File: src/rtl/gpu_line_drawer_if.sv
// Line channel between the GPU controller and the line rasteriser, plus the pixel output stream.
// Latency: none, wiring only.
// Backpressure: pixel stream uses valid/ready; the command side is a level request with a completion pulse.
interface gpu_line_drawer_if #(
    parameter int WIDTH_BITS  = 10,
    parameter int HEIGHT_BITS = 9
);
    logic                   run_line_i;
    logic [WIDTH_BITS-1:0]  x1_i;
    logic [HEIGHT_BITS-1:0] y1_i;
    logic [WIDTH_BITS-1:0]  x2_i;
    logic [HEIGHT_BITS-1:0] y2_i;
    logic                   pixel_ready_i;
    logic                   pixel_valid_o;
    logic [WIDTH_BITS-1:0]  pixel_x_o;
    logic [HEIGHT_BITS-1:0] pixel_y_o;
    logic                   busy_o;
    logic                   finished_line_o;

    // Controller / frame-buffer side
    modport master (
        output run_line_i, x1_i, y1_i, x2_i, y2_i, pixel_ready_i,
        input  pixel_valid_o, pixel_x_o, pixel_y_o, busy_o, finished_line_o
    );

    // Line drawer side
    modport slave (
        input  run_line_i, x1_i, y1_i, x2_i, y2_i, pixel_ready_i,
        output pixel_valid_o, pixel_x_o, pixel_y_o, busy_o, finished_line_o
    );
endinterface

File: src/rtl/gpu_line_drawer.sv
// Bresenham line rasteriser: one pixel coordinate per accepted valid/ready beat, one-cycle finish pulse.
// Latency: run sampled at edge N -> first pixel valid after edge N+1 (one SETUP cycle); finish pulse the cycle after the last beat.
// Backpressure: pixel_ready_i low freezes the current pixel and all stepping state; nothing is dropped or repeated.
module gpu_line_drawer #(
    parameter int WIDTH_BITS  = 10,
    parameter int HEIGHT_BITS = 9,
    parameter int ERR_BITS    = ((WIDTH_BITS > HEIGHT_BITS) ? WIDTH_BITS : HEIGHT_BITS) + 2
) (
    input  logic             clk,
    input  logic             n_rst,
    gpu_line_drawer_if.slave bus
);
    typedef enum logic [1:0] {
        IDLE  = 2'd0,
        SETUP = 2'd1,
        DRAW  = 2'd2,
        DONE  = 2'd3
    } state_t;

    state_t state_q, state_d;

    logic                       armed_q, armed_d;
    logic [WIDTH_BITS-1:0]      x1_q, x1_d, x2_q, x2_d, cur_x_q, cur_x_d;
    logic [HEIGHT_BITS-1:0]     y1_q, y1_d, y2_q, y2_d, cur_y_q, cur_y_d;
    logic signed [ERR_BITS-1:0] dx_q, dx_d, dy_q, dy_d, err_q, err_d;
    logic                       sx_q, sx_d, sy_q, sy_d;

    logic                       start;
    logic                       fire;
    logic                       at_end;
    logic signed [ERR_BITS-1:0] x1_s, x2_s, y1_s, y2_s;
    logic signed [ERR_BITS-1:0] adx, ady;
    logic signed [ERR_BITS:0]   e2, dx_ext, dy_ext;
    logic                       step_x, step_y;
    logic signed [ERR_BITS-1:0] err_step;

    // A new line is only taken once run has been seen low since the previous one
    assign start  = (state_q == IDLE) && bus.run_line_i && armed_q;
    assign fire   = (state_q == DRAW) && bus.pixel_ready_i;
    assign at_end = (cur_x_q == x2_q) && (cur_y_q == y2_q);

    // Signed views of the latched endpoints, magnitudes for setup and the Bresenham step decision
    always_comb begin
        x1_s   = $signed({{(ERR_BITS-WIDTH_BITS){1'b0}}, x1_q});
        x2_s   = $signed({{(ERR_BITS-WIDTH_BITS){1'b0}}, x2_q});
        y1_s   = $signed({{(ERR_BITS-HEIGHT_BITS){1'b0}}, y1_q});
        y2_s   = $signed({{(ERR_BITS-HEIGHT_BITS){1'b0}}, y2_q});
        adx    = (x2_s >= x1_s) ? (x2_s - x1_s) : (x1_s - x2_s);
        ady    = (y2_s >= y1_s) ? (y2_s - y1_s) : (y1_s - y2_s);
        e2     = $signed({err_q, 1'b0});
        dx_ext = $signed({dx_q[ERR_BITS-1], dx_q});
        dy_ext = $signed({dy_q[ERR_BITS-1], dy_q});
        step_x = (e2 >= dy_ext);
        step_y = (e2 <= dx_ext);
        err_step = err_q + (step_x ? dy_q : '0) + (step_y ? dx_q : '0);
    end

    // State register
    always_ff @(posedge clk or negedge n_rst) begin
        if (!n_rst) begin
            state_q <= IDLE;
        end else begin
            state_q <= state_d;
        end
    end

    // Next-state logic
    always_comb begin
        state_d = state_q;
        case (state_q)
            IDLE:    if (start) state_d = SETUP;
            SETUP:   state_d = DRAW;
            DRAW:    if (fire && at_end) state_d = DONE;
            DONE:    state_d = IDLE;
            default: state_d = IDLE;
        endcase
    end

    // Datapath registers
    always_ff @(posedge clk or negedge n_rst) begin
        if (!n_rst) begin
            armed_q <= 1'b1;
            x1_q    <= '0;
            y1_q    <= '0;
            x2_q    <= '0;
            y2_q    <= '0;
            cur_x_q <= '0;
            cur_y_q <= '0;
            dx_q    <= '0;
            dy_q    <= '0;
            err_q   <= '0;
            sx_q    <= 1'b0;
            sy_q    <= 1'b0;
        end else begin
            armed_q <= armed_d;
            x1_q    <= x1_d;
            y1_q    <= y1_d;
            x2_q    <= x2_d;
            y2_q    <= y2_d;
            cur_x_q <= cur_x_d;
            cur_y_q <= cur_y_d;
            dx_q    <= dx_d;
            dy_q    <= dy_d;
            err_q   <= err_d;
            sx_q    <= sx_d;
            sy_q    <= sy_d;
        end
    end

    // Datapath next values: latch in IDLE, derive stepping terms in SETUP, walk the line in DRAW
    always_comb begin
        armed_d = armed_q;
        x1_d    = x1_q;
        y1_d    = y1_q;
        x2_d    = x2_q;
        y2_d    = y2_q;
        cur_x_d = cur_x_q;
        cur_y_d = cur_y_q;
        dx_d    = dx_q;
        dy_d    = dy_q;
        err_d   = err_q;
        sx_d    = sx_q;
        sy_d    = sy_q;

        if (!bus.run_line_i) armed_d = 1'b1;
        if (start)           armed_d = 1'b0;

        case (state_q)
            IDLE: begin
                if (start) begin
                    x1_d = bus.x1_i;
                    y1_d = bus.y1_i;
                    x2_d = bus.x2_i;
                    y2_d = bus.y2_i;
                end
            end
            SETUP: begin
                dx_d    = adx;
                dy_d    = -ady;
                sx_d    = (x2_q >= x1_q);
                sy_d    = (y2_q >= y1_q);
                err_d   = adx - ady;
                cur_x_d = x1_q;
                cur_y_d = y1_q;
            end
            DRAW: begin
                if (fire && !at_end) begin
                    err_d = err_step;
                    if (step_x) cur_x_d = sx_q ? (cur_x_q + 1'b1) : (cur_x_q - 1'b1);
                    if (step_y) cur_y_d = sy_q ? (cur_y_q + 1'b1) : (cur_y_q - 1'b1);
                end
            end
            default: ;
        endcase
    end

    // Outputs decoded from state; the pixel is the current walk position
    always_comb begin
        bus.pixel_valid_o   = (state_q == DRAW);
        bus.busy_o          = (state_q != IDLE);
        bus.finished_line_o = (state_q == DONE);
        bus.pixel_x_o       = cur_x_q;
        bus.pixel_y_o       = cur_y_q;
    end
endmodule

File: src/flat_wrapper.sv
// flat-port wrapper written by rule: the top's interface ports become plain ports
module gpu_line_drawer_flat 
#(
    parameter int WIDTH_BITS  = 10,
    parameter int HEIGHT_BITS = 9,
    parameter int ERR_BITS    = ((WIDTH_BITS > HEIGHT_BITS) ? WIDTH_BITS : HEIGHT_BITS) + 2
)
  (clk, n_rst, bus_run_line_i, bus_x1_i, bus_y1_i, bus_x2_i, bus_y2_i, bus_pixel_ready_i, bus_pixel_valid_o, bus_pixel_x_o, bus_pixel_y_o, bus_busy_o, bus_finished_line_o);
  gpu_line_drawer_if #(.WIDTH_BITS(WIDTH_BITS), .HEIGHT_BITS(HEIGHT_BITS)) bus_i ();
  input  logic clk;
  input  logic n_rst;
  input wire logic [$bits(bus_i.run_line_i)-1:0] bus_run_line_i;
  input wire logic [$bits(bus_i.x1_i)-1:0] bus_x1_i;
  input wire logic [$bits(bus_i.y1_i)-1:0] bus_y1_i;
  input wire logic [$bits(bus_i.x2_i)-1:0] bus_x2_i;
  input wire logic [$bits(bus_i.y2_i)-1:0] bus_y2_i;
  input wire logic [$bits(bus_i.pixel_ready_i)-1:0] bus_pixel_ready_i;
  output wire logic [$bits(bus_i.pixel_valid_o)-1:0] bus_pixel_valid_o;
  output wire logic [$bits(bus_i.pixel_x_o)-1:0] bus_pixel_x_o;
  output wire logic [$bits(bus_i.pixel_y_o)-1:0] bus_pixel_y_o;
  output wire logic [$bits(bus_i.busy_o)-1:0] bus_busy_o;
  output wire logic [$bits(bus_i.finished_line_o)-1:0] bus_finished_line_o;
  assign bus_i.run_line_i = bus_run_line_i;
  assign bus_i.x1_i = bus_x1_i;
  assign bus_i.y1_i = bus_y1_i;
  assign bus_i.x2_i = bus_x2_i;
  assign bus_i.y2_i = bus_y2_i;
  assign bus_i.pixel_ready_i = bus_pixel_ready_i;
  assign bus_pixel_valid_o = bus_i.pixel_valid_o;
  assign bus_pixel_x_o = bus_i.pixel_x_o;
  assign bus_pixel_y_o = bus_i.pixel_y_o;
  assign bus_busy_o = bus_i.busy_o;
  assign bus_finished_line_o = bus_i.finished_line_o;
  gpu_line_drawer #(.WIDTH_BITS(WIDTH_BITS), .HEIGHT_BITS(HEIGHT_BITS), .ERR_BITS(ERR_BITS)) u_core (.clk(clk), .n_rst(n_rst), .bus(bus_i));
endmodule
File: config.mk
export PLATFORM = asap7
export DESIGN_NAME = gpu_line_drawer_flat
export DESIGN_NICKNAME = d
export VERILOG_FILES = /design/src/rtl/gpu_line_drawer_if.sv /design/src/rtl/gpu_line_drawer.sv /design/src/flat_wrapper.sv
export SDC_FILE = /design/constraint.sdc
export NUM_CORES = 1
export LEC_CHECK = 0
export BUFFER_PORTS_ARGS = -buffer_cell BUFx2_ASAP7_75t_R
export CORE_MARGIN = 1.5
export CORE_UTILIZATION = 55
export CORNER = TC
export CTS_CLUSTER_SIZE = 28
export DETAILED_ROUTE_END_ITERATION = 8
export HOLD_SLACK_MARGIN = 8.0
export PLACE_DENSITY_LB_ADDON = 0.2
export SYNTH_ARGS = -nofsm -noshare
export SYNTH_HDL_FRONTEND = slang
export SYNTH_SLANG_ARGS = --single-unit
export TNS_END_PERCENT = 30
File: constraint.sdc
# times in ps, capacitances in fF
create_clock -name clk -period 1080 [get_ports clk]
set_input_delay 108 -clock clk [delete_from_list [all_inputs] [get_ports clk]]
set_output_delay 108 -clock clk [all_outputs]
set_load 2 [all_outputs]
==> qor.yml, run 1 <==
drtPass1Iterations: 3
area_growth_pct: 7.74
drt_iter0_drc: 190
period_needed_ps: 868
antenna_left: 0
start_util: 0.564
portBuffers: 63
slew_viol_final: 0
grt_pass1_wl_um: 4080
route.vias.total: 9002
wl_per_cell_um: 2.21
cts-htree-levels: 3
multi_input_area_um2: 82.2
synth_ff_type: "DFFASRHQNx1"
timing.rr.start: "u_core.dy_q[1]"
first_global_vias: 7929
synth_top_cell_area_share: 0.280
die-area_um2: 331
ff2ff_path_depth: 26
seqCellArea_um2: 35.6
synth_top_area_cell: "DFFASRHQNx1"
routed_wl_um: 2630
synth.area.top_cells: "DFFASRHQNx1 (28%), XNOR2x2 (7.3%), AO21x1 (6.4%), NOR2x1 (4.8%), NAND2x1 (4.6%)"
ctsHoldBuffers: 0
cts.sinks: 94
rows: 55
fillers: 1203
cts_tree: "done"
r2r_end: "u_core.err_q[11]"
cp-start-kind: "flip-flop"
ys_warn_count: 1
setup_violations: 0
postSynthCellCount: 948
cts_inserted_buffers: 9
cpMaxStageDelayCell: "DFFASRHQNx1"
fmax_mhz: 1150
via_per_inst: 7.58
clk_pin_slew_worst_paths_ps: 32
grt_start_max_net_pins: 52
rsz0062_at_grt: "false"
synth-seq-area-share: 0.280
grt-ovfl-total: 0
cp.arrival_ps: 935
yosys_register_bits: 94
cts_root_buffer: "BUFx4"
finalHoldViolCount: 0
die_x_um: 18.2
timing.hold.ws_ps: 50.2
ioPinCount: 64
netlist-cell-type-count: 54
antenna_cells: 0
drive_gt1_frac: 0.344
maxCapViolations: 0
skew_ps: 7.55
final_common_cell: "INVx1"
min_path_type: "in -> async"
worst_setup_path_end_kind: "flip-flop"
die_y_um: 18.2
critPathMaxStageDelay_ps: 72
syn_avg_cell_area_um2: 0.134
gp_congestion: 0.585
critPathTopFamily: "adder cells"
crit_type: "reg -> reg"
r2r_slack_ps: 212
tns_ps: 0
drcViolationCount: 0
grt_usage: 0.0961
fin_crit_sh: 0.804
status: "completed"
ys_async_sr_fraction: 1.00
critPathMostFrequentCell: "MAJx2"
cts_max_path_buffers: 2
clk_latency_ps: 71
coreArea_um2: 225
syn-cell-area_um2: 127
fin_nets: 1139
cts_resized: 0
cp_max_fo: 12
tightest_slew_ps: 171
crit_buf_inv: 3
layout_common_cells: "INVx1 (100), DFFASRHQNx1 (94), TIEHIx1 (94)"
cts_setup_buffers: 0
final_core_util: 0.608
hpwl_um: 2090
cp.required_ps: 1147
slew_headroom: 0.467
## sequential cells by signal (all words and copies together) (netlist names), 2 cells and up
signal                cells
u_core.err_q             12
u_core.y1_q               9
u_core.y2_q               9
u_core.dx_q              10
u_core.x1_q              10
u_core.bus.pixel_x_o     10
u_core.state_q            2
u_core.dy_q              10
u_core.bus.pixel_y_o      9
u_core.x2_q              10
## cells by family after synthesis
| family | share of synthesized area |
|---|---|
| buffers and inverters | 0.0719 |
| DFF | 0.280 |
| and+or+nand+nor | 0.199 |
| other | 0.000688 |
| adders and majority gates | 0.0685 |
| xor gates and xnor gates | 0.104 |
| AOI/OAI and AO/OA | 0.275 |
## per-layer routing
layer	vias up	routed length, um	track usage
M1	3333	-	-
M2	5078	1020	0.234
M3	546	1320	0.197
M4	45	247	0.0217
M5	0	36	0.0138
M6	0	0	0
M7	-	0	0
## how the worst max path moves through the flow
stage                         startpoint                to  slack (ps)  cells past startpoint
after floorplan           u_core.dy_q[1]  u_core.err_q[11]         243                     27
after global placement    u_core.dy_q[1]  u_core.err_q[11]         229                     26
after detailed placement  u_core.dy_q[1]  u_core.err_q[11]         219                     26
after CTS                 u_core.dy_q[1]  u_core.err_q[11]         216                     26
after global routing      u_core.dy_q[1]  u_core.err_q[11]         193                     26
final                     u_core.dy_q[1]  u_core.err_q[11]         212                     26
## metrics by stage
stage	instances	cell area, um^2	worst slack, ps
after floorplan	1041	131	243
after global placement	1172	135	229
after detailed placement	1172	135	219
after CTS	1188	137	216
after global routing	1188	137	193
final	1188	137	212
## synthesized netlist by cell type (4+ instances only)
library cell and count:
INVx1 100, DFFASRHQNx1 94, AO21x1 93, NOR2x1 69, NAND2x1 67, XNOR2x2 58, OA21x2 41, AND2x2 38
BUFx2 34, OA211x2 33, AOI21x1 31, MAJx2 29, OR3x1 27, FAx1 24, AND3x1 22, OAI21x1 20
OR2x2 19, XOR2x2 17, AO22x1 13, AOI211x1 10, AO211x2 9, BUFx6f 9, AO31x2 7, XNOR2x1 7
AND2x4 6, OA22x2 6, OA31x2 6, AO32x1 5, AOI221x1 5, OR4x1 5, AND4x1 4
## layout make-up
| type | count | area share |
|---|---|---|
| inverters | 103 | 0.0335 |
| well taps | 110 | 0.0234 |
| flip-flops and latches | 94 | 0.260 |
| clock inverters | 5 | 0.00501 |
| clock buffers | 11 | 0.00948 |
| repair buffers | 69 | 0.0375 |
| tie cells | 95 | 0.0304 |
| multi-input cells | 701 | 0.600 |
Power of run 1 is left out: the tool's default activity adds up to more than one toggle a clock period on the data nets, which glitch-free logic cannot reach.
==> run 2, diff against run 1 <==
--- a/config.mk
+++ b/config.mk
@@ -5,6 +5,7 @@
 export SDC_FILE = /design/constraint.sdc
 export NUM_CORES = 1
 export LEC_CHECK = 0
+export ABC_AREA = 1
 export BUFFER_PORTS_ARGS = -buffer_cell BUFx2_ASAP7_75t_R
 export CORE_MARGIN = 1.5
 export CORE_UTILIZATION = 55
==> constraint.sdc (replaced) <==
# times in ps, capacitances in fF
create_clock -name clk -period 750 [get_ports clk]
set_input_delay 75 -clock clk [delete_from_list [all_inputs] [get_ports clk]]
set_output_delay 75 -clock clk [all_outputs]
set_load 2 [all_outputs]
==> run 2 against run 1 <==
  * Area after synthesis up 5.1%
  * First-iteration DRC count up 23%
  * Via count up 2.7%
  * Largest cell class unchanged
  * Worst setup slack worse by 170 ps
  * Register-to-register slack worse by 170 ps
==> qor.yml, run 2 <==
tightest_slew_ps: 205
cpMaxStageDelayCell: "DFFASRHQNx1"
cts_root_buffer: "BUFx4"
cp_max_fo: 11
syn-cell-area_um2: 134
worst_setup_path_end_kind: "flip-flop"
skew_ps: 8.21
grt_start_max_net_pins: 50
clk_latency_ps: 70
synthAdderAreaFrac: 0.0426
coreArea_um2: 239
wl_per_cell_um: 1.90
synth_ff_type: "DFFASRHQNx1"
postSynthCellCount: 1117
cts_max_path_buffers: 2
regMostFlops: "u_core.err_q"
cts.sinks: 94
min_path_type: "in -> async"
synth.area.top_cells: "DFFASRHQNx1 (27%), NOR2x1 (11%), NAND2x1 (7.7%), AO21x1 (6.8%), AOI21x1 (5.9%)"
drtPass1Iterations: 4
drive_gt1_frac: 0.257
final_common_cell: "NOR2x1"
synth_top_cell_area_share: 0.267
ys_async_sr_fraction: 1.00
rows: 57
cp.arrival_ps: 760
hpwl_um: 2140
wl_m4_um: 210
area_growth_pct: 9.00
syn_avg_cell_area_um2: 0.120
antenna_cells: 0
synth_comb_area_leader: "simple AND/OR/NAND/NOR gates"
routed_wl_um: 2610
finalHoldViolCount: 0
fin_crit_sh: 0.944
cp-start-kind: "flip-flop"
route.vias.total: 9248
fin_nets: 1322
gp_congestion: 0.562
maxCapViolations: 0
period_needed_ps: 708
fmax_mhz: 1410
synth_top_area_cell: "DFFASRHQNx1"
cp.required_ps: 802
synth_common_cells: "NOR2x1 (168), INVx1 (157), NAND2x1 (118)"
tns_ps: 0
first_global_vias: 8568
grt-ovfl-total: 0
grt_usage: 0.0930
critPathMaxStageDelay_ps: 77
via_per_inst: 6.73
clk_pin_slew_worst_paths_ps: 35
wl_m3_um: 1350
start_util: 0.558
rsz0062_at_grt: "false"
largest_reg_flops: 12
slew_viol_final: 0
slew_headroom: 0.361
grt_pass1_wl_um: 4220
portBuffers: 63
synth-seq-area-share: 0.267
die_y_um: 18.6
die-area_um2: 345
cts_setup_buffers: 0
cts-htree-levels: 3
status: "completed"
top_layer_used: "M5"
cts_inserted_buffers: 9
crit_type: "reg -> reg"
yosysMostFrequentCell: "NOR2x1"
yosys_register_bits: 94
ys_warn_count: 1
drcViolationCount: 0
wl_m2_um: 1010
crit_chain: "INVx2 > NOR2x1 > OR3x1 > OR3x1 > AOI21x1 > OAI21x1 > AO21x1 > AND3x1 > OR3x1 > AND2x2 > FAx1 > NOR2x1 > NOR2x1 > INVx1 > NOR2x1 > AO221x1 > AO21x1 > AO21x1 > NAND2x1 > AO22x1 > XNOR2x2 > OA21x2 > AOI21x1"
die_x_um: 18.6
ioPinCount: 64
ff2ff_path_depth: 23
cts_tree: "done"
yosys.area_share.simple: 0.277
netlist-cell-type-count: 37
drt_iter0_drc: 234
layout_common_cells: "NOR2x1 (168), INVx1 (156), NAND2x1 (118)"
critPathMostFrequentCell: "NOR2x1"
antenna_left: 0
synthXorXnorAreaFrac: 0.0925
fillers: 1380
setup_violations: 0
synth_compound_area_frac: 0.242
## run 2: cell count changes in the layout (fill, tap and decap cells not counted), moves of 23 or more
| cell | change |
|---|---|
| NOR2x1 | +99 |
| INVx1 | +56 |
| NAND2x1 | +51 |
| AOI21x1 | +37 |
| OA211x2 | -33 |
| OA21x2 | +31 |
| OAI21x1 | +25 |
| MAJx2 | -23 |
## run 2: layout make-up
class | instances | area [um^2] | area share
multi-input combinational | 814 | 87.4 | 0.600
sequential | 94 | 35.6 | 0.245
inverter | 171 | 7.73 | 0.0531
timing repair buffer | 71 | 5.31 | 0.0365
tie | 95 | 4.16 | 0.0285
tap | 114 | 3.32 | 0.0228
clock buffer | 10 | 1.12 | 0.00771
clock inverter | 6 | 0.933 | 0.00641
## run 2: metrics by stage
step                worst slack, ps  utilization  instance area [um^2]  hold slack, ps  cells
floorplan                      74.6            -                   138            48.3   1210
global placement               47.3        0.600                   143            58.3   1359
detailed placement             33.6        0.600                   143            60.6   1359
CTS                            31.4        0.608                   146            19.7   1375
global route                   8.53        0.608                   146            16.1   1375
finish                         42.2        0.608                   146            17.6   1375
## run 2: layer usage
layer	vias up	global-route usage
M1	3679	-
M2	5126	0.218
M3	403	0.195
M4	40	0.0234
M5	0	0.0135
M6	0	0
M7	-	0
## run 2: path summary, 6_finish.rpt
kind	startpoint	end	slack (ps)
worst max-delay path	u_core.err_q[2]	u_core.err_q[11]	42
worst min-delay path	n_rst	u_core.bus.pixel_y_o[5]	18
worst max register to register	u_core.err_q[2]	u_core.err_q[11]	42
worst min register to register	u_core.err_q[3]	u_core.err_q[3]	60
max in group asynchronous	n_rst	u_core.err_q[1]	588
min in group clk	bus_x1_i[1]	u_core.x1_q[1]	21
## run 2: what timing repair did
action,CTS,global route
resized for setup,0,1
setup endpoints to repair,0,1
hold buffers,0,0
## run 2: cells by family (layout without fill, tap and decap cells)
| family | after synthesis | after routing |
|---|---|---|
| buffers and inverters | 207 | 258 |
| and+or+nand+nor | 399 | 399 |
| other | 2 | 95 |
| adders and majority gates | 30 | 30 |
| DFF | 94 | 94 |
| AOI/OAI and AO/OA | 308 | 308 |
| xor gates and xnor gates | 77 | 77 |
## run 2: worst max-delay path: cells and delay by family, from the launching register on
kind	cells	cell delay (ps)
adder cells (fa/ha/maj)	1	67
AO/OA/AOI/OAI	9	196
buffers and inverters	2	48
AND/OR/NAND/NOR	10	265
XOR/XNOR	1	36
flip-flops	1	77
Power of run 2 is left out for the same reason.
==> run 3, diff against run 2 <==
--- a/config.mk
+++ b/config.mk
@@ -13,7 +13,7 @@
 export CTS_CLUSTER_SIZE = 28
 export DETAILED_ROUTE_END_ITERATION = 8
 export HOLD_SLACK_MARGIN = 8.0
-export PLACE_DENSITY_LB_ADDON = 0.2
+export PLACE_DENSITY = 0.9
 export SYNTH_ARGS = -nofsm -noshare
 export SYNTH_HDL_FRONTEND = slang
 export SYNTH_SLANG_ARGS = --single-unit
==> run 3 against run 2 <==
  * Sequential cell count is the same
  * Worst hold slack lost 0.25 ps
  * Critical path depth grew 2
  * Die area is the same
  * Core utilization is essentially flat
  * Sequential share of layout area is essentially flat
  * Fmax shrank 1.1%
  * Critical endpoint is now u_core.err_q[10]
  * Count of clock-buffer cells in the layout is the same
==> qor.yml, run 3 (synthesis gave the netlist of run 2 again) <==
cts_max_path_buffers: 2
cp.arrival_ps: 767
tightest_slew_ps: 228
ioPinCount: 64
cts_tree: "done"
cp_max_fo: 11
finalHoldViolCount: 0
fin_nets: 1320
area_growth_pct: 9.03
start_util: 0.558
antenna_left: 0
antenna_cells: 0
drtPass1Iterations: 6
final_common_cell: "NOR2x1"
slew_viol_final: 0
cp.required_ps: 801
wl_per_cell_um: 1.87
tns_ps: 0
drt_iter0_drc: 275
slew_headroom: 0.286
clk_pin_slew_worst_paths_ps: 36
dp_slack_ps: 28.1
via_per_inst: 6.86
clk_latency_ps: 71
die_y_um: 18.6
grt-ovfl-total: 0
grt_pass1_wl_um: 4220
crit_type: "reg -> reg"
fin_crit_sh: 0.954
skew_ps: 7.15
period_needed_ps: 715
route.vias.total: 9415
routed_wl_um: 2570
cts_root_buffer: "BUFx4"
die-area_um2: 345
worst_setup_path_end_kind: "flip-flop"
layout_common_cells: "NOR2x1 (168), INVx1 (156), NAND2x1 (118)"
grt_start_max_net_pins: 53
rsz0062_at_grt: "false"
portBuffers: 63
cts_inserted_buffers: 9
fmax_mhz: 1400
r2r_slack_ps: 35
cts.sinks: 94
ctsHoldBuffers: 0
coreArea_um2: 239
layout_setup_ws_ps: 34.6
setup_violations: 0
drive_gt1_frac: 0.256
largest_reg_flops: 12
drcViolationCount: 0
status: "completed"
min_path_type: "in -> async"
rows: 57
gp_congestion: 0.604
cts-htree-levels: 3
maxCapViolations: 0
grt_usage: 0.0920
hpwl_um: 2120
first_global_vias: 8955
regMostFlops: "u_core.err_q"
cp-start-kind: "flip-flop"
die_x_um: 18.6
## run 3: cell type report
class | count | area, um^2
tie | 95 | 4.16
sequential | 94 | 35.6
inverter | 171 | 7.73
fill | 1090 | 93.7
clock buffer | 10 | 1.12
clock inverter | 6 | 1.15
multi-input combinational | 814 | 87.4
timing repair buffer | 69 | 5.13
tap | 114 | 3.32
## run 3: per-layer routing
layer,vias up,track usage,routed length [um]
M7,-,0,0
M6,0,0,0
M5,0,0.0144,49
M4,54,0.0238,273
M3,536,0.203,1370
M2,5149,0.203,872
M1,3676,-,-
## run 3: through the flow
step,cells,util,area (um^2),hold slack (ps)
finish,1373,0.608,146,17.4
global route,1373,0.608,146,16.2
CTS,1372,0.608,146,20.7
detailed placement,1356,0.598,143,59.3
global placement,1356,0.598,143,58.0
floorplan,1210,-,138,48.3
## run 3: timing repair
item,in CTS,in global routing
setup endpoints to repair,0,1
gates resized for setup,0,1
setup buffers,0,1
## run 3: final timing paths
kind | start | endpoint | depth (start not counted)
min in group clk | bus_x1_i[0] | u_core.x1_q[0] | 2
setup / recovery | u_core.err_q[2] | u_core.err_q[10] | 25
hold reg to reg | u_core.err_q[3] | u_core.err_q[3] | 1
max in group asynchronous | n_rst | u_core.dx_q[9] | 2
hold / removal | n_rst | u_core.x1_q[1] | 1
setup reg to reg | u_core.err_q[2] | u_core.err_q[10] | 25
## run 3: worst max-delay path, cell delays in order (launching register included)
cell         delay (ps)
DFFASRHQNx1          78
INVx2                27
NOR2x1               18
OR3x1                35
OR3x1                31
AOI21x1              15
OAI21x1              11
AO21x1               22
AND3x1               16
OR3x1                53
AND2x2               36
FAx1                 90
OA21x2               44
AO22x1               33
NOR2x1               12
INVx1                10
AO22x1               26
INVx1                17
AOI21x1              15
INVx1                11
AO21x1               18
INVx1                11
AOI21x1              12
OA21x2               28
NOR2x1               11
AOI21x1              16
Power of run 3 is left out for the same reason.
